This design was run with a modified .lib file in place of the original IHP SG13G2 PDK's. Gate delays, capacitances and power were changed (see the excerpt below), so these are not the results of the original IHP SG13G2. The PDK's .lef, .gds and wire RC files are unchanged.

File: config.mk
export PLATFORM = ihp-sg13g2
export DESIGN_NAME = restaura_pc_preemp
export DESIGN_NICKNAME = d
export VERILOG_FILES = /design/src/rtl/restaura_pc_preemp_pkg.sv /design/src/rtl/restaura_pc_preemp_tabela.sv /design/src/rtl/restaura_pc_preemp.sv
export SDC_FILE = /design/constraint.sdc
export NUM_CORES = 1
export LEC_CHECK = 0
export BUFFER_PORTS_ARGS = -buffer_cell sg13g2_buf_4
export CAP_MARGIN = 5
export CORE_AREA = 20 20 278 281
export DETAILED_ROUTE_END_ITERATION = 12
export DIE_AREA = 0 0 298 301
export LIB_FILES = /design/modified/sg13g2_stdcell_typ_1p20V_25C.lib
export PLACE_DENSITY_LB_ADDON = 0.08
export RECOVER_POWER = 25
export REMOVE_ABC_BUFFERS = 1
export SKIP_CTS_REPAIR_TIMING = 1
export SYNTH_ARGS = -nofsm -noshare
export SYNTH_HDL_FRONTEND = slang
export SYNTH_HIERARCHICAL = 1
export SYNTH_SLANG_ARGS = --single-unit
File: constraint.sdc
create_clock -name clk -period 1.2 [get_ports clk]
set_input_delay 0.24 -clock clk [delete_from_list [all_inputs] [get_ports clk]]
set_output_delay 0.24 -clock clk [all_outputs]
set_load 0.01 [all_outputs]
File: src/rtl/restaura_pc_preemp_pkg.sv
// Shared definitions for the preemption save / restore / scheduler slice.
package restaura_pc_preemp_pkg;

  localparam int unsigned NUM_PROC_DEF = 8;
  localparam int unsigned ID_W_DEF     = $clog2(NUM_PROC_DEF);
  localparam int unsigned PC_W         = 32;

  // Restore sequence states; encoding shared with the scheduler.
  typedef enum logic [1:0] {
    IDLE = 2'd0,
    READ = 2'd1,
    LOAD = 2'd2
  } rest_state_e;

endpackage

File: src/rtl/restaura_pc_preemp_tabela.sv
// pc_ctx_tabela: saved-PC register file (1 write / 1 read) with per-slot
// valid bits, save/clear ports and same-cycle write-to-read bypass.
module pc_ctx_tabela
  import restaura_pc_preemp_pkg::*;
#(
  parameter int unsigned NUM_PROC = NUM_PROC_DEF,
  parameter int unsigned ID_W     = $clog2(NUM_PROC)
) (
  input  logic                clk,
  input  logic                reset,
  input  logic                save_en,
  input  logic [ID_W-1:0]     save_id,
  input  logic [PC_W-1:0]     saved_pc,
  input  logic                clear_en,
  input  logic [ID_W-1:0]     clear_id,
  input  logic [ID_W-1:0]     rd_id,
  input  logic [PC_W-1:0]     rd_dflt,
  output logic [PC_W-1:0]     rd_pc,
  output logic [NUM_PROC-1:0] slot_valid
);

  logic [PC_W-1:0]     tbl_q [NUM_PROC];
  logic [PC_W-1:0]     tbl_d [NUM_PROC];
  logic [NUM_PROC-1:0] valid_q;
  logic [NUM_PROC-1:0] valid_d;

  // Next table/valid state; save is applied after clear so it wins.
  always_comb begin
    tbl_d   = tbl_q;
    valid_d = valid_q;
    if (clear_en) valid_d[clear_id] = 1'b0;
    if (save_en) begin
      tbl_d[save_id]   = saved_pc;
      valid_d[save_id] = 1'b1;
    end
  end

  // Reading the next-state view gives the same-cycle save/clear bypass.
  always_comb begin
    rd_pc = valid_d[rd_id] ? tbl_d[rd_id] : rd_dflt;
  end

  // Table storage; contents after reset are don't-care.
  always_ff @(posedge clk) begin
    tbl_q <= tbl_d;
  end

  // Valid bits, cleared by reset.
  always_ff @(posedge clk) begin
    if (reset) valid_q <= '0;
    else       valid_q <= valid_d;
  end

  assign slot_valid = valid_q;

endmodule

File: src/rtl/restaura_pc_preemp.sv
// Context-restore unit: returns a process's saved PC (or its start address)
// to the PC-select path through an IDLE -> READ -> LOAD sequence.
module restaura_pc_preemp
  import restaura_pc_preemp_pkg::*;
#(
  parameter int unsigned NUM_PROC = NUM_PROC_DEF,
  parameter int unsigned ID_W     = $clog2(NUM_PROC)
) (
  input  logic                clk,
  input  logic                reset,
  input  logic                save_en,
  input  logic [ID_W-1:0]     save_id,
  input  logic [31:0]         saved_pc,
  input  logic                clear_en,
  input  logic [ID_W-1:0]     clear_id,
  input  logic                resume_req,
  input  logic [ID_W-1:0]     resume_id,
  input  logic [31:0]         pc_start,
  output logic                busy,
  output logic                pc_load,
  output logic [31:0]         pc_restore,
  output logic [NUM_PROC-1:0] slot_valid
);

  rest_state_e     state_q, state_d;
  logic [ID_W-1:0] id_q, id_d;
  logic [PC_W-1:0] start_q, start_d;
  logic            busy_q, busy_d;
  logic            pc_load_q, pc_load_d;
  logic [PC_W-1:0] pc_restore_q, pc_restore_d;
  logic [PC_W-1:0] rd_pc;

  pc_ctx_tabela #(
    .NUM_PROC (NUM_PROC),
    .ID_W     (ID_W)
  ) u_tabela (
    .clk        (clk),
    .reset      (reset),
    .save_en    (save_en),
    .save_id    (save_id),
    .saved_pc   (saved_pc),
    .clear_en   (clear_en),
    .clear_id   (clear_id),
    .rd_id      (id_q),
    .rd_dflt    (start_q),
    .rd_pc      (rd_pc),
    .slot_valid (slot_valid)
  );

  // Next-state and next-output logic; outputs are computed one state ahead
  // so busy/pc_load/pc_restore can be plain registers.
  always_comb begin
    state_d      = state_q;
    id_d         = id_q;
    start_d      = start_q;
    busy_d       = 1'b0;
    pc_load_d    = 1'b0;
    pc_restore_d = '0;
    unique case (state_q)
      IDLE: begin
        if (resume_req) begin
          state_d = READ;
          id_d    = resume_id;
          start_d = pc_start;
          busy_d  = 1'b1;
        end
      end
      READ: begin
        state_d      = LOAD;
        busy_d       = 1'b1;
        pc_load_d    = 1'b1;
        pc_restore_d = rd_pc;
      end
      LOAD: begin
        state_d = IDLE;
      end
      default: begin
        state_d = IDLE;
      end
    endcase
  end

  // FSM and registered outputs; reset aborts any sequence in flight.
  always_ff @(posedge clk) begin
    if (reset) begin
      state_q      <= IDLE;
      id_q         <= '0;
      start_q      <= '0;
      busy_q       <= 1'b0;
      pc_load_q    <= 1'b0;
      pc_restore_q <= '0;
    end else begin
      state_q      <= state_d;
      id_q         <= id_d;
      start_q      <= start_d;
      busy_q       <= busy_d;
      pc_load_q    <= pc_load_d;
      pc_restore_q <= pc_restore_d;
    end
  end

  assign busy       = busy_q;
  assign pc_load    = pc_load_q;
  assign pc_restore = pc_restore_q;

endmodule

File: ihp-sg13g2_excerpts/config.mk
# Excerpt of ihp-sg13g2/config.mk
# The design's config.mk overrides what is set with ?=.
export DONT_USE_CELLS += \
sg13g2_lgcp_1 \
sg13g2_sighold \
sg13g2_slgcp_1 \
sg13g2_dfrbp_2
export CORE_MARGIN ?= 17.5
export PLACE_DENSITY ?= 0.65
export MIN_ROUTING_LAYER    ?= Metal2
export MAX_ROUTING_LAYER    ?= Metal5
File: ihp-sg13g2_excerpts/tech.lef
# Excerpt of ihp-sg13g2/lef/sg13g2_tech.lef
LAYER Metal2
  TYPE ROUTING ;
  DIRECTION VERTICAL ;
  PITCH 0.48 ;
  WIDTH 0.20 ;
END Metal2
LAYER Metal3
  TYPE ROUTING ;
  DIRECTION HORIZONTAL ;
  PITCH 0.42 ;
  WIDTH 0.20 ;
END Metal3
LAYER Metal4
  TYPE ROUTING ;
  DIRECTION VERTICAL ;
  PITCH 0.48 ;
  WIDTH 0.20 ;
END Metal4
LAYER Metal5
  TYPE ROUTING ;
  DIRECTION HORIZONTAL ;
  PITCH 0.42 ;
  WIDTH 0.20 ;
END Metal5
# Excerpt of ihp-sg13g2/lef/sg13g2_stdcell.lef
SITE CoreSite
  CLASS CORE ;
  SIZE 0.48 BY 3.78 ;
END CoreSite
File: ihp-sg13g2_excerpts/setRC.tcl
# Excerpt of ihp-sg13g2/setRC.tcl
# Resistance in kohm and capacitance in pF, per um of wire. Final timing uses extracted values instead.
set_layer_rc -layer Metal2 -resistance 2.53519E-03 -capacitance 1.69121E-04
set_layer_rc -layer Metal3 -resistance 1.54329E-03 -capacitance 1.82832E-04
set_layer_rc -layer Metal4 -resistance 6.31424E-04 -capacitance 1.66454E-04
set_layer_rc -layer Metal5 -resistance 6.84051E-04 -capacitance 8.57431E-05
set_wire_rc -signal -resistance 2.07259E-03 -capacitance 1.73072E-04
set_wire_rc -clock -resistance 2.48603E-03 -capacitance 1.44812E-04
File: ihp-sg13g2_excerpts/modified/cells.lib
/* modified .lib: these are not the original PDK's values */
/* Excerpt of the modified library that the flow read. Cells: for some kinds of gate, the type with
   the most total area after synthesis of run 1. It also covers part of the worst setup path after
   layout of run 1. Some of that path's arcs have their delay table, with only the index points near
   the path's slews and loads. Where several tables fit an arc's edges, the slowest sets its delay;
   tables that set no delay on this path are left out. The other tables are samples, cut to their
   first index points. Other cells, attributes and tables are omitted. */
/* /design/modified/sg13g2_stdcell_typ_1p20V_25C.lib (modified) */
library (sg13g2_stdcell_typ_1p20V_25C) {
  delay_model : table_lookup;
  capacitive_load_unit (1,pf);
  leakage_power_unit : "1pW";
  time_unit : "1ns";
  voltage_unit : "1V";
  nom_voltage : 1.2;
  power_lut_template (POWER_7x7ds1) {
    variable_1 : input_transition_time;
    variable_2 : total_output_net_capacitance;
  }
  lu_table_template (TIMING_DELAY_7x7ds1) {
    variable_1 : input_net_transition;
    variable_2 : total_output_net_capacitance;
  }
  power_lut_template (passive_POWER_7x1ds1) {
    variable_1 : input_transition_time;
  }
  cell (sg13g2_a21oi_1) {
    area : 9.072;
    cell_leakage_power : 140.807;
    pin (Y) {
      direction : "output";
      function : "!((A1*A2)+B1)";
      max_capacitance : 0.3;
      timing () {
        related_pin : "A1";
        timing_sense : negative_unate;
        timing_type : combinational;
        cell_rise (TIMING_DELAY_7x7ds1) {
          index_1 ("0.0186, 0.0966");
          index_2 ("0.001, 0.0234");
          values ( \
            "0.0417501, 0.159046", \
            "0.0646565, 0.187934" \
          );
        }
      }
    }
    pin (A1) {
      direction : "input";
      capacitance : 0.00346601;
    }
    pin (A2) {
      direction : "input";
      capacitance : 0.00350691;
    }
    pin (B1) {
      direction : "input";
      capacitance : 0.00331003;
    }
  }
  cell (sg13g2_and2_1) {
    area : 9.072;
    cell_leakage_power : 295.862;
    pin (X) {
      direction : "output";
      function : "(A*B)";
      max_capacitance : 0.3;
      timing () {
        related_pin : "B";
        timing_sense : positive_unate;
        timing_type : combinational;
        cell_rise (TIMING_DELAY_7x7ds1) {
          index_1 ("0.0186, 0.0966");
          index_2 ("0.001, 0.0234");
          values ( \
            "0.0460619, 0.0908096", \
            "0.0661583, 0.111419" \
          );
        }
      }
    }
    pin (A) {
      direction : "input";
      capacitance : 0.00239001;
    }
    pin (B) {
      direction : "input";
      capacitance : 0.00238395;
    }
  }
  cell (sg13g2_buf_1) {
    area : 7.2576;
    cell_leakage_power : 208.499;
    pin (X) {
      direction : "output";
      function : "A";
      max_capacitance : 0.3;
      timing () {
        related_pin : "A";
        timing_sense : positive_unate;
        timing_type : combinational;
        cell_rise (TIMING_DELAY_7x7ds1) {
          index_1 ("0.0186, 0.0966");
          index_2 ("0.001, 0.0234");
          values ( \
            "0.0332996, 0.0772611", \
            "0.0555928, 0.0999828" \
          );
        }
      }
    }
    pin (A) {
      direction : "input";
      capacitance : 0.0024671;
    }
  }
  cell (sg13g2_dfrbpq_1) {
    area : 48.9888;
    cell_leakage_power : 1163.98;
    pin (Q) {
      direction : "output";
      function : "IQ";
      max_capacitance : 0.3;
      timing () {
        related_pin : "CLK";
        timing_sense : non_unate;
        timing_type : rising_edge;
        cell_rise (TIMING_DELAY_7x7ds1) {
          index_1 ("0.0186, 0.0966, 0.174");
          index_2 ("0.001, 0.0234, 0.039");
          values ( \
            "0.134428, 0.190538, 0.22779", \
            "0.166739, 0.223344, 0.260695", \
            "0.188815, 0.245315, 0.282657" \
          );
        }
      }
    }
    pin (CLK) {
      direction : "input";
      capacitance : 0.00318513;
      internal_power () {
        rise_power (passive_POWER_7x1ds1) {
          index_1 ("0.0186, 0.0966");
          values ( \
            "0.00839557, 0.00810198" \
          );
        }
      }
    }
    pin (D) {
      direction : "input";
      capacitance : 0.00163256;
    }
    pin (RESET_B) {
      direction : "input";
      capacitance : 0.00584966;
    }
    ff (IQ,IQN) {
      clear : "RESET_B'";
      clocked_on : "CLK";
      next_state : "D";
    }
  }
  cell (sg13g2_inv_1) {
    area : 5.4432;
    cell_leakage_power : 127.266;
    pin (Y) {
      direction : "output";
      function : "!(A)";
      max_capacitance : 0.3;
      timing () {
        related_pin : "A";
        timing_sense : negative_unate;
        timing_type : combinational;
        cell_rise (TIMING_DELAY_7x7ds1) {
          index_1 ("0.0186, 0.0966, 0.174");
          index_2 ("0.001, 0.0234, 0.039");
          values ( \
            "0.0117219, 0.0483912, 0.0730381", \
            "0.022705, 0.072606, 0.0982349", \
            "0.0281918, 0.0917871, 0.120405" \
          );
        }
      }
    }
    pin (A) {
      direction : "input";
      capacitance : 0.00346961;
    }
  }
  cell (sg13g2_mux2_1) {
    area : 18.144;
    cell_leakage_power : 588.75;
    pin (X) {
      direction : "output";
      function : "(!S*A0)+(S*A1)";
      max_capacitance : 0.3;
      timing () {
        related_pin : "A0";
        timing_sense : positive_unate;
        timing_type : combinational;
        cell_rise (TIMING_DELAY_7x7ds1) {
          index_1 ("0.0186, 0.0966, 0.174, 0.3294");
          index_2 ("0.001, 0.0234");
          values ( \
            "0.0521009, 0.0986729", \
            "0.0755211, 0.122313", \
            "0.0914583, 0.138839", \
            "0.114459, 0.162785" \
          );
        }
      }
      timing () {
        related_pin : "S";
        timing_sense : negative_unate;
        timing_type : combinational;
        when : "(A0 * !A1)";
        cell_rise (TIMING_DELAY_7x7ds1) {
          index_1 ("0.0186, 0.0966");
          index_2 ("0.001, 0.0234");
          values ( \
            "0.0774265, 0.123819", \
            "0.0997382, 0.1462" \
          );
        }
      }
      internal_power () {
        related_pin : "S";
        rise_power (POWER_7x7ds1) {
          index_1 ("0.0186, 0.0966");
          index_2 ("0.001, 0.0234, 0.039");
          values ( \
            "0.00517376, 0.0053907, 0.00540638", \
            "0.0051217, 0.00532764, 0.00536092" \
          );
        }
      }
    }
    pin (A0) {
      direction : "input";
      capacitance : 0.00294738;
    }
    pin (A1) {
      direction : "input";
      capacitance : 0.00305769;
    }
    pin (S) {
      direction : "input";
      capacitance : 0.00535333;
    }
  }
  cell (sg13g2_nand3_1) {
    area : 9.072;
    cell_leakage_power : 149.958;
    pin (Y) {
      direction : "output";
      function : "!(A*B*C)";
      max_capacitance : 0.3;
      timing () {
        related_pin : "C";
        timing_sense : negative_unate;
        timing_type : combinational;
        cell_fall (TIMING_DELAY_7x7ds1) {
          index_1 ("0.0186, 0.0966, 0.174");
          index_2 ("0.001, 0.0234");
          values ( \
            "0.0440063, 0.148235", \
            "0.0638275, 0.172298", \
            "0.0769145, 0.192641" \
          );
        }
      }
      internal_power () {
        related_pin : "C";
        rise_power (POWER_7x7ds1) {
          index_1 ("0.0186, 0.0966, 0.174");
          index_2 ("0.001, 0.0234");
          values ( \
            "0.00176956, 0.00177853", \
            "0.00160982, 0.00169825", \
            "0.00165488, 0.00165581" \
          );
        }
      }
    }
    pin (A) {
      direction : "input";
      capacitance : 0.0025342;
    }
    pin (B) {
      direction : "input";
      capacitance : 0.00264835;
    }
    pin (C) {
      direction : "input";
      capacitance : 0.00262167;
    }
  }
  cell (sg13g2_nor2b_1) {
    area : 9.072;
    cell_leakage_power : 320.435;
    pin (Y) {
      direction : "output";
      function : "!(A+!B_N)";
      max_capacitance : 0.3;
    }
    pin (A) {
      direction : "input";
      capacitance : 0.00312812;
    }
    pin (B_N) {
      direction : "input";
      capacitance : 0.00242455;
    }
  }
  cell (sg13g2_nor4_1) {
    area : 10.8864;
    pin (Y) {
      direction : "output";
      function : "!(A+B+C+D)";
      max_capacitance : 0.3;
      timing () {
        related_pin : "B";
        timing_sense : negative_unate;
        timing_type : combinational;
        cell_rise (TIMING_DELAY_7x7ds1) {
          index_1 ("0.0186, 0.0966");
          index_2 ("0.001, 0.0234");
          values ( \
            "0.0909979, 0.309809", \
            "0.111549, 0.331368" \
          );
        }
      }
    }
    pin (A) {
      direction : "input";
      capacitance : 0.00319582;
    }
    pin (B) {
      direction : "input";
      capacitance : 0.00321321;
    }
    pin (C) {
      direction : "input";
      capacitance : 0.00318039;
    }
    pin (D) {
      direction : "input";
      capacitance : 0.00303087;
    }
  }
  cell (sg13g2_o21ai_1) {
    area : 9.072;
    cell_leakage_power : 165.898;
    pin (Y) {
      direction : "output";
      function : "!((A1+A2)*B1)";
      max_capacitance : 0.3;
      timing () {
        related_pin : "A2";
        timing_sense : negative_unate;
        timing_type : combinational;
        cell_fall (TIMING_DELAY_7x7ds1) {
          index_1 ("0.0186, 0.0966, 0.174");
          index_2 ("0.001, 0.0234, 0.039");
          values ( \
            "0.0287054, 0.0975813, 0.144438", \
            "0.0456729, 0.123181, 0.170643", \
            "0.054948, 0.144286, 0.193997" \
          );
        }
      }
    }
    pin (A1) {
      direction : "input";
      capacitance : 0.00262981;
    }
    pin (A2) {
      direction : "input";
      capacitance : 0.00260567;
    }
    pin (B1) {
      direction : "input";
      capacitance : 0.00250351;
    }
  }
  cell (sg13g2_or2_1) {
    area : 9.072;
    cell_leakage_power : 216.003;
    pin (X) {
      direction : "output";
      function : "(A+B)";
      max_capacitance : 0.3;
      timing () {
        related_pin : "A";
        timing_sense : positive_unate;
        timing_type : combinational;
        cell_rise (TIMING_DELAY_7x7ds1) {
          index_1 ("0.0186, 0.0966");
          index_2 ("0.001, 0.0234, 0.039");
          values ( \
            "0.03382, 0.0734046, 0.0994644", \
            "0.0561182, 0.0960168, 0.122108" \
          );
        }
      }
    }
    pin (A) {
      direction : "input";
      capacitance : 0.00219719;
    }
    pin (B) {
      direction : "input";
      capacitance : 0.00204444;
    }
  }
  cell (sg13g2_tiehi) {
    area : 7.2576;
    cell_leakage_power : 96.3897;
    pin (L_HI) {
      direction : "output";
      function : "1";
    }
  }
}
Results with the modified .lib:
Cells and area after synthesis of run 1, for the excerpt's cell types --
Cells by type:
- dfrbpq_1 | count 335, area 16411.2 µm²
- mux2_1 | count 164, area 2975.6 µm²
- nand3_1 | count 266, area 2413.2 µm²
- o21ai_1 | count 264, area 2395.0 µm²
- buf_1 | count 108, area 783.8 µm²
- nor2b_1 | count 75, area 680.4 µm²
- nor4_1 | count 32, area 348.4 µm²
- and2_1 | count 34, area 308.4 µm²
- a21oi_1 | count 8, area 72.6 µm²
- inv_1 | count 4, area 21.8 µm²
- or2_1 | count 2, area 18.1 µm²
- tiehi | count 2, area 14.5 µm²
- other types (17) | count 240, area 2505.6 µm²
- total | count 1534, area 28948.7 µm²

Slew, load and delay along the final worst setup path of run 1 --
Loads are pin plus wire capacitance. Wire resistance can move a delay away from a plain table lookup.
Launch: kind input-to-reg, input arrival 0.2400 ns
Arcs:
- buf_1 | arc A -> X, edges rise -> rise, input wire delay 0.0001 ns, input transition 0.0001 ns, output load 0.0207 pF, cell delay 0.0663 ns, output arrival 0.3064 ns
- and2_1 | arc B -> X, edges rise -> rise, input wire delay 0.0005 ns, input transition 0.0612 ns, output load 0.0148 pF, cell delay 0.0846 ns, output arrival 0.3914 ns
- nand3_1 | arc C -> Y, edges rise -> fall, input wire delay 0.0003 ns, input transition 0.0463 ns, output load 0.0154 pF, cell delay 0.1187 ns, output arrival 0.5104 ns
- buf_1 | arc A -> X, edges fall -> fall, input wire delay 0.0000 ns, input transition 0.1119 ns, output load 0.0418 pF, cell delay 0.1252 ns, output arrival 0.6357 ns
- buf_1 | arc A -> X, edges fall -> fall, input wire delay 0.0007 ns, input transition 0.0901 ns, output load 0.0408 pF, cell delay 0.1189 ns, output arrival 0.7553 ns
- buf_8 | arc A -> X, edges fall -> fall, input wire delay 0.0010 ns, input transition 0.0882 ns, output load 0.0505 pF, cell delay 0.0754 ns, output arrival 0.8317 ns
- mux2_1 | arc S -> X, edges fall -> rise, input wire delay 0.0022 ns, input transition 0.0240 ns, output load 0.0083 pF, cell delay 0.0941 ns, output arrival 0.9280 ns
- o21ai_1 | arc A2 -> Y, edges rise -> fall, input wire delay 0.0001 ns, input transition 0.0334 ns, output load 0.0047 pF, cell delay 0.0436 ns, output arrival 0.9717 ns
- nor4_1 | arc B -> Y, edges fall -> rise, input wire delay 0.0000 ns, input transition 0.0375 ns, output load 0.0072 pF, cell delay 0.1568 ns, output arrival 1.1285 ns
- mux2_1 | arc A0 -> X, edges rise -> rise, input wire delay 0.0001 ns, input transition 0.1456 ns, output load 0.0031 pF, cell delay 0.0900 ns, output arrival 1.2186 ns
- and2_1 | arc A -> X, edges rise -> rise, input wire delay 0.0000 ns, input transition 0.0218 ns, output load 0.0020 pF, cell delay 0.0459 ns, output arrival 1.2645 ns
At the end point: data arrival time 1.2646 ns, data required time 1.3128 ns, path slack 0.0483 ns

Results with the modified .lib:
==> flow_summary.ini, run 1 <==
[logic_synthesis]
synth.area.top_cells = sg13g2_dfrbpq_1, sg13g2_mux2_1, sg13g2_nand3_1, sg13g2_o21ai_1, sg13g2_nand2_1
cell_count_after_synthesis = 1534
synth.largest_area_cell = sg13g2_dfrbpq_1
syn-cell-area_sq_um = 28900
seq_area_frac_synth = 0.567
post_synth_num_cell_types = 29
yosys_warnings = 4
mean_instance_size_in_the_synthesized_netlist_sq_um = 18.9
yosys_most_used_dff = sg13g2_dfrbpq_1
synth.ff_latch_count = 335
synth_top_cell_area_share = 0.567

[clock_tree]
worst_setup_hold_path_clk_slew_ps = 20
worstSkewPairLatency_ps = 210
cts_num_sinks = 335
number_of_levels_in_the_clock_h_tree = 3
tritoncts = done
cts_made_buffers = 51
cts_max_path_buffers = 3
root_buffer = sg13g2_buf_8

[finish]
n_antenna_cell = 0
final_nets = 2363
highest_count_cells_in_the_layout_ignoring_fill_and_taps = sg13g2_tiehi, sg13g2_dfrbpq_1, sg13g2_buf_1
layout-drive-gt1-share = 0.145
leading_cell_type_in_the_layout_fill_and_taps_excluded = sg13g2_tiehi
area_growth_syn_to_layout_pct = 30.8

[grt]
global_route.usage.total = 0.0925
wire_length_of_the_first_global_routing_pass_mm = 97.4
grt_antenna_before_repair = 0
globalRoute.totalOverflow = 0
grt_pass1_vias = 13800
grt_max_degree = 9

[timing]
finalCritPeriodShare = 0.960
number_of_pins_with_negative_max_slew_slack_in_the_final_report = 0
timing_hold_violations_final = 0
fin_hold_ws_ps = 147
totalNegativeSetupSlack_ps = 0
unrepaired_setup_endpoints_after_global_routing = no
timing.clock.skew_ps = 6.42
fmax_mhz = 868
max_fanout_violation_count = 0
max-slew-margin-rel = 0.918
post-route-min-period_ps = 1150
tightestPinTransition_ps = 206
setup_viol = 0

[hold_path]
hold_class = input port to flop

[worst_setup_path]
cp.required_ps = 1310
critPathLaunchType = input port
timing.critical_path.buf_inv = 4
slowest_delay_ps = 160
critical-path-top-delay-family = simple AND/OR/NAND/NOR gates
cpMostUsedCell = sg13g2_buf_1
critPathSlowestCell = sg13g2_nor4_1
crit_type = input port to flop
cp-end-kind = flop
path_cells = buf_1 > and2_1 > nand3_1 > buf_1 > buf_1 > buf_8 > mux2_1 > o21ai_1 > nor4_1 > mux2_1 > and2_1
worst-path-max-fanout = 5
timing.critical_path.arrival_ps = 1260

[floorplan]
pin_count = 120
design.die.area_sq_um = 89700
die_width_microns = 298
initial_utilization = 0.437
std_cell_rows = 68
floorplan.die.height_microns = 301
tapcell.inserted = 0
core_sq_um = 66300

[place]
gp_congestion = 0.493
hpwlAfterDp_mm = 48.5
placement.io_buffers = 119

[routing]
detail_route.wirelength_mm = 63.3
firstDrtPassIters = 4
detailroute.via_count = 12800
drc = 0
vias_per_cell = 5.60
detail_route.wl_per_cell_microns = 27.6
drtAntennaViolNets = 0
detail_route.iter0.violations = 626

[pwr]
ir_worst_vdd_mv = 35.4
total_leakage_power_nw = 3550
pwr_density_cell_nw_per_um2 = 716

[job]
cap_viol_max_count = 0

[status]
run_status = complete, no violations
==> cell type report <==
cell class                 instances  area [sq um]
multi-input combinational       1037         11100
inverter                           4          21.8
fill                            3573         28400
clock inverter                     1          5.44
timing repair buffer             521          5510
clock buffer                      57          2390
sequential                       335         16400
tie                              335          2430
==> through the flow <==
step           power [W]  cells  cell area, sq um  utilization  setup slack (ps)
5_1_grt           0.0281   2290             37900        0.572             0.993
2_1_floorplan     0.0153   1711             30000            -             -2250
3_5_place_dp      0.0170   2228             35600        0.537             -83.3
3_3_place_gp      0.0169   2228             35600        0.537              -104
6_report          0.0271   2290             37900        0.572              48.3
4_1_cts           0.0272   2286             38000        0.573              9.37
==> cell families (layout without fill, tap and decap cells) <==
| logic type | count (synthesis) | in the layout | synth area share |
|---|---|---|---|
| AND/OR/NAND/NOR | 569 | 569 | 0.173 |
| multiplexers | 195 | 195 | 0.124 |
| flip-flops | 335 | 335 | 0.567 |
| AO/OA/AOI/OAI | 273 | 273 | 0.0856 |
| other | 2 | 335 | 0.000501 |
| buffers and inverters | 160 | 583 | 0.0494 |
==> where the power goes <==
part	switching, W	internal, W
sequential	0.000313	0.0133
combinational	0.00181	0.00150
clock	0.00364	0.00656
==> metal layers <==
layer   routed length (microns)  vias to the layer above  GRT usage
Metal5                        0                        -          0
Metal4                     1210                        0   0.000145
Metal3                    28600                      204      0.153
Metal2                    33500                     5797      0.225
Metal1                        -                     6824          -
==> tightest hold or removal path: stages <==
cell             delay, ps
sg13g2_buf_4            40
sg13g2_nand2b_2         30
sg13g2_nor3_1           20
==> worst paths after layout <==
| kind | from | end | slack, ps | cells after the start |
|---|---|---|---|---|
| worst max-delay path | save_id[0] | pc_restore[27] | 50 | 11 |
| worst min-delay path | resume_req | state_q[0] | 150 | 3 |
| worst max register to register | id_q[1] | pc_restore[18] | 90 | 9 |
| worst min register to register | u_tabela/tbl_q[95] | u_tabela/tbl_q[95] | 230 | 2 |
==> registers in the layout (all words and copies together) (netlist names) <==
register and cells:
u_tabela/tbl_q 256, pc_restore 32, start_q 32, u_tabela/slot_valid 8, id_q 3, state_q 2, busy 1, pc_load 1
==> synth_stat cells (2+ instances only) <==
cell and n:
sg13g2_nor3_1 3, sg13g2_buf_8 4, sg13g2_nor3_2 4, sg13g2_mux2_1 164
sg13g2_buf_1 108, sg13g2_nand2_1 138, sg13g2_and2_1 34, sg13g2_nor4_1 32
sg13g2_buf_4 4, sg13g2_or2_1 2, sg13g2_mux2_2 31, sg13g2_a21oi_1 8
sg13g2_nor2b_2 2, sg13g2_nand3_1 266, sg13g2_buf_16 3, sg13g2_dfrbpq_1 335
sg13g2_nor2b_1 75, sg13g2_tiehi 2, sg13g2_buf_2 37, sg13g2_nand2b_1 6
sg13g2_inv_1 4, sg13g2_nor2_1 2, sg13g2_o21ai_1 264
Note: power is estimated with default switching activity, not from simulation.
==> run 2: changes to the inputs <==
- CORE_AREA: 20 20 278 281 -> 20 20 266 294
- CTS_BUF_LIST: unset -> sg13g2_buf_8
- DIE_AREA: 0 0 298 301 -> 0 0 286 314
Results with the modified .lib:
==> run 2 against run 1 <==
- global-route usage hardly changed
- cell area is 2.9% lower
- sequential cell count stayed put
- setup slack better by 2.0 ps
- highest routed layer is now Metal5
==> flow_summary.ini, run 2 (synthesis gave the netlist of run 1 again) <==
[grt]
globalRoute.totalOverflow = 0
wire_length_of_the_first_global_routing_pass_mm = 96.5
grt_max_degree = 9
grt_pass1_vias = 13600
grt_antenna_before_repair = 0
global_route.usage.total = 0.0922

[clock_tree]
cts_num_sinks = 335
worstSkewPairLatency_ps = 200
tritoncts = done
root_buffer = sg13g2_buf_8
number_of_levels_in_the_clock_h_tree = 3
worst_setup_hold_path_clk_slew_ps = 20
cts_made_buffers = 51
cts_max_path_buffers = 3

[timing]
number_of_pins_with_negative_max_slew_slack_in_the_final_report = 0
finalWorstSetupSlack_ps = 50.3
max-slew-margin-rel = 0.887
setup_viol = 0
timing_hold_violations_final = 0
max_fanout_violation_count = 0
unrepaired_setup_endpoints_after_global_routing = no
tightestPinTransition_ps = 284
timing.clock.skew_ps = 6.38
post-route-min-period_ps = 1150
fmax_mhz = 870
finalCritPeriodShare = 0.958

[pwr]
pwr_density_cell_nw_per_um2 = 641
ir_worst_vdd_mv = 13.8
p_sw_frac = 0.221
sequentialPowerShare = 0.576
power.share.clock = 0.286
cellInternalPower_w = 0.0183
final_total_pwr_w = 0.0236
total_leakage_power_nw = 3570
p_switching_w = 0.00521
combPwrFrac = 0.137

[place]
hpwlAfterDp_mm = 49.2
placement.io_buffers = 119
dpl_worst_slack_ps = -139
gp_congestion = 0.492

[worst_setup_path]
r2r_start = id_q[0]
cpMostUsedCell = sg13g2_mux2_1
cp.required_ps = 1290
path_cells = buf_4 > nor2b_2 > nand2_1 > buf_1 > buf_8 > buf_2 > mux2_1 > o21ai_1 > nor4_1 > mux2_1 > and2_1
r2r_setup_slack_ps = 80
critPathSlowestCell = sg13g2_buf_1
cp-end-kind = flop
slowest_delay_ps = 170
cp-startpoint = save_en
timing.critical_path.arrival_ps = 1240
crit_type = input port to flop
reg2reg_to = pc_restore[18]
rr_worst_depth = 10
worst-path-max-fanout = 6
critPathLaunchType = input port

[routing]
dr_wl_metal4_mm = 1.48
detail_route.wl_per_cell_microns = 27.9
drc = 0
detail_route.iter0.violations = 498
drtAntennaViolNets = 0
metal3_length_mm = 28.6
wl_metal2_mm = 33.1
detail_route.wirelength_mm = 63.2
firstDrtPassIters = 4
detailroute.via_count = 12800
topRoutingLayerUsed = Metal5
vias_per_cell = 5.65

[finish]
layout-drive-gt1-share = 0.141
area_growth_syn_to_layout_pct = 27.0
highest_count_cells_in_the_layout_ignoring_fill_and_taps = sg13g2_dfrbpq_1, sg13g2_tiehi, sg13g2_buf_1, sg13g2_nand3_1, sg13g2_o21ai_1
regMostFlops = u_tabela/tbl_q
n_antenna_cell = 0
largest_register_ffs = 256
final_nets = 2339

[hold_path]
hold_worst_path_end = state_q[0]
hold_path.startpoint = resume_req
hold_class = input port to flop
holdPathStages = 3

[floorplan]
std_cell_rows = 71
pin_count = 120
design.die.area_sq_um = 89800
core_sq_um = 66000
die_width_microns = 286
tapcell.inserted = 0
floorplan.die.height_microns = 314
initial_utilization = 0.439

[job]
cap_viol_max_count = 0

[status]
run_status = complete, no violations
run 2: power by group through the flow:
stage | Combinational (W) | Sequential (W) | Clock, W
floorplan | 0.00171 | 0.0135 | 0
global placement | 0.00318 | 0.0136 | 0
detailed placement | 0.00323 | 0.0137 | 0
CTS | 0.00326 | 0.0136 | 0.00683
global route | 0.00363 | 0.0137 | 0.00724
finish | 0.00323 | 0.0136 | 0.00674
run 2: final cells by class:
| cell class | count | area [sq um] |
|---|---|---|
| Fill cell | 3638 | 29200 |
| Clock inverter | 1 | 5.44 |
| Timing Repair Buffer | 497 | 5450 |
| Sequential cell | 335 | 16400 |
| Inverter | 4 | 21.8 |
| Multi-Input combinational cell | 1037 | 11100 |
| Clock buffer | 57 | 1340 |
| Tie cell | 335 | 2430 |
run 2: how the worst max path moves through the flow:
stage                                end  slack [ps]  cells after the start
after floorplan            pc_restore[0]       -2250                      7
after global placement    pc_restore[17]        -120                     11
after detailed placement  pc_restore[17]        -140                     11
after CTS                 pc_restore[26]          20                     10
after global routing      pc_restore[26]           3                     10
final                      pc_restore[7]          50                     11
run 2: per-stage QoR:
stage	cells	instance area [sq um]	utilization	setup TNS (ps)	hold WS, ps
finish	2266	36800	0.558	0	179
global route	2266	36800	0.558	0	157
CTS	2266	37000	0.560	0	141
detailed placement	2208	35600	0.540	-2930	232
global placement	2207	35600	0.540	-1870	229
floorplan	1711	30000	-	-192210	221
run 2: critical path: cells and delay by family:
family	cells	cell delay (ps)
mux	2	180
compound gates	1	50
simple gates	4	410
buf+inv	4	380
run 2: routing by layer:
metal | up-vias | global-route usage
Metal3 | 255 | 0.153
Metal2 | 5793 | 0.222
Metal1 | 6760 | -
Metal4 | 5 | 0.000191
Metal5 | - | 0
==> run 3: changes to the inputs <==
- CORE_AREA: 20 20 266 294 -> 20 20 270 298
- DIE_AREA: 0 0 286 314 -> 0 0 290 318
- SYNTH_HIERARCHICAL: 1 -> unset
Results with the modified .lib:
==> run 3 against run 2 <==
- cell count grew 2.6%
- sequential cell count unchanged
- core utilization down 0.88 points
- count of clock-buffer cells in the layout is the same
- first-iteration DRC count increased by 31%
- synthesized cell count rose by 7.6%
- register-to-register slack improved by 20 ps
- sequential share of layout area fell by 0.60 points
==> flow_summary.ini, run 3 <==
[timing]
setup_viol = 0
timing.clock.skew_ps = 7.89
post-route-min-period_ps = 1130
finalWorstSetupSlack_ps = 70.4
finalCritPeriodShare = 0.941
fmax_mhz = 885
unrepaired_setup_endpoints_after_global_routing = no
max_fanout_violation_count = 0
fin_hold_ws_ps = 163
number_of_pins_with_negative_max_slew_slack_in_the_final_report = 0
timing_hold_violations_final = 0
tightestPinTransition_ps = 284
max-slew-margin-rel = 0.887

[routing]
detailroute.via_count = 13500
drc = 0
detail_route.wirelength_mm = 68.5
detail_route.iter0.violations = 653
drtAntennaViolNets = 0
firstDrtPassIters = 4
detail_route.wl_per_cell_microns = 29.5
vias_per_cell = 5.82

[clock_tree]
cts_num_sinks = 335
worstSkewPairLatency_ps = 200
tritoncts = done
root_buffer = sg13g2_buf_8
cts_max_path_buffers = 3
worst_setup_hold_path_clk_slew_ps = 20
cts_made_buffers = 51
number_of_levels_in_the_clock_h_tree = 3

[finish]
leading_cell_type_in_the_layout_fill_and_taps_excluded = sg13g2_tiehi
layoutNonFillerInstCount = 2325
n_antenna_cell = 0
regMostFlops = u_tabela.tbl_q
fill_cells = 3753
area_growth_syn_to_layout_pct = 24.6
layout-drive-gt1-share = 0.139
final_area_sq_um = 37300
highest_count_cells_in_the_layout_ignoring_fill_and_taps = sg13g2_tiehi, sg13g2_dfrbpq_1, sg13g2_buf_1
largest_register_ffs = 256
final_nets = 2398

[logic_synthesis]
synth.largest_area_cell = sg13g2_dfrbpq_1
synth.ff_latch_count = 335
syn-cell-area_sq_um = 29900
synth.area.top_cells = sg13g2_dfrbpq_1, sg13g2_mux2_1, sg13g2_a21oi_1, sg13g2_buf_1, sg13g2_nand2_1
synth_top_cell_area_share = 0.549
mean_instance_size_in_the_synthesized_netlist_sq_um = 18.1
post_synth_num_cell_types = 32
yosys_most_used_dff = sg13g2_dfrbpq_1
cell_count_after_synthesis = 1650
seq_area_frac_synth = 0.549
synthMostInstantiatedCell = sg13g2_dfrbpq_1
yosys_warnings = 1
yosys-top-cells-count = sg13g2_dfrbpq_1, sg13g2_a21oi_1, sg13g2_mux2_1

[status]
run_status = complete, no violations

[floorplan]
core_sq_um = 67900
floorplan.die.height_microns = 318
design.die.area_sq_um = 92200
initial_utilization = 0.440
std_cell_rows = 72
die_width_microns = 290
tapcell.inserted = 0
pin_count = 120

[pwr]
sequentialPowerShare = 0.583
p_sw_frac = 0.228
combPwrFrac = 0.131
final_total_pwr_w = 0.0236
p_switching_w = 0.00538
pwr_density_cell_nw_per_um2 = 634
total_leakage_power_nw = 3710
cellInternalPower_w = 0.0183
power.share.clock = 0.285
ir_worst_vdd_mv = 12.4

[worst_setup_path]
critPathLaunchType = input port
path_cells = buf_4 > and2_1 > buf_1 > buf_1 > buf_2 > and3_1 > a21oi_1 > a221oi_1 > nand4_1 > o21ai_1
critical-path-top-delay-family = buffers and inverters
worst-path-max-fanout = 8
r2r_start = id_q[2]
cp-startpoint = save_id[0]
cp-end-kind = flop
cpMostUsedCell = sg13g2_buf_1
reg2reg_to = pc_restore[24]
timing.critical_path.arrival_ps = 1220
critPathSlowestCell = sg13g2_a221oi_1
cp.required_ps = 1290
r2r_setup_slack_ps = 100
slowest_delay_ps = 200
crit_type = input port to flop
rr_worst_depth = 7
timing.critical_path.buf_inv = 4

[grt]
grt_pass1_vias = 13800
globalRoute.totalOverflow = 0
grt_max_degree = 9
grt_antenna_before_repair = 0
global_route.usage.total = 0.0964
wire_length_of_the_first_global_routing_pass_mm = 103

[place]
placement.io_buffers = 119
placedCellCount = 2263
hpwlAfterDp_mm = 53.3
dpl-instance-area_sq_um = 36000
gp_congestion = 0.514
dpl_worst_slack_ps = -64.1

[hold_path]
hold_worst_path_end = id_q[1]
holdPathStages = 2
hold_path.startpoint = reset
hold_class = input port to flop

[job]
cap_viol_max_count = 0
[run 3: cell count changes in the layout (fill, tap and decap cells not counted), moves of 33 or more]
cell	before	now
sg13g2_nand3_1	266	8
sg13g2_nor2b_1	73	3
sg13g2_and3_1	0	63
sg13g2_inv_1	5	128
sg13g2_nor2_1	3	39
sg13g2_nor3_1	3	63
sg13g2_nand4_1	1	38
sg13g2_o21ai_1	264	74
sg13g2_nor4_1	30	63
sg13g2_buf_1	266	227
sg13g2_a21oi_1	8	165
[run 3: logic make-up after synthesis]
kind of cell,synth area share
multiplexers,0.0983
XOR/XNOR,0.000485
other,0.000243
buffers and inverters,0.0746
AO/OA/AOI/OAI,0.116
flip-flops,0.549
AND/OR/NAND/NOR,0.162
[run 3: cell type report]
type,count,area [sq um],area share
clock buffer,57,1340,0.0361
inverter,127,691,0.0185
tie,335,2430,0.0652
timing repair buffer,458,5130,0.138
sequential,335,16400,0.440
multi-input combinational,1012,11300,0.302
clock inverter,1,5.44,0.000146
[run 3: worst max path at each step]
stage | end | slack (ps) | depth (start not counted)
after floorplan | pc_restore[0] | -1690 | 6
after global placement | pc_restore[4] | -70 | 7
after detailed placement | pc_restore[25] | -60 | 9
after CTS | pc_restore[4] | -40 | 7
after global routing | pc_restore[24] | 2 | 7
final | pc_restore[8] | 70 | 10
[run 3: power by group through the flow]
stage | clock network, W | logic [W] | registers (W)
6_report | 0.00674 | 0.00311 | 0.0138
5_1_grt | 0.00727 | 0.00348 | 0.0139
4_1_cts | 0.00686 | 0.00312 | 0.0138
3_5_place_dp | 0 | 0.00309 | 0.0139
3_3_place_gp | 0 | 0.00305 | 0.0138
2_1_floorplan | 0 | 0.00169 | 0.0137
[run 3: layer usage]
layer | share of wire | GRT usage | routed length (microns) | up-vias
Metal1 | - | - | - | 6992
Metal2 | 0.50 | 0.225 | 34000 | 6242
Metal3 | 0.47 | 0.165 | 32300 | 297
Metal4 | 0.031 | 0.00194 | 2130 | 6
Metal5 | 0.00095 | 0 | 65 | -
[run 3: stage by stage]
step / setup TNS (ps) / utilization
2_1_floorplan: -159560 / -
3_3_place_gp: -713 / 0.530
3_5_place_dp: -359 / 0.530
4_1_cts: -46.2 / 0.550
5_1_grt: 0 / 0.549
6_report: 0 / 0.549
[run 3: worst reg2reg max path: stages (launching register included)]
cell	delay, ps
sg13g2_dfrbpq_1	230
sg13g2_nand2b_2	110
sg13g2_nor2_1	180
sg13g2_buf_4	120
sg13g2_buf_1	120
sg13g2_a221oi_1	130
sg13g2_nand4_1	60
sg13g2_o21ai_1	40
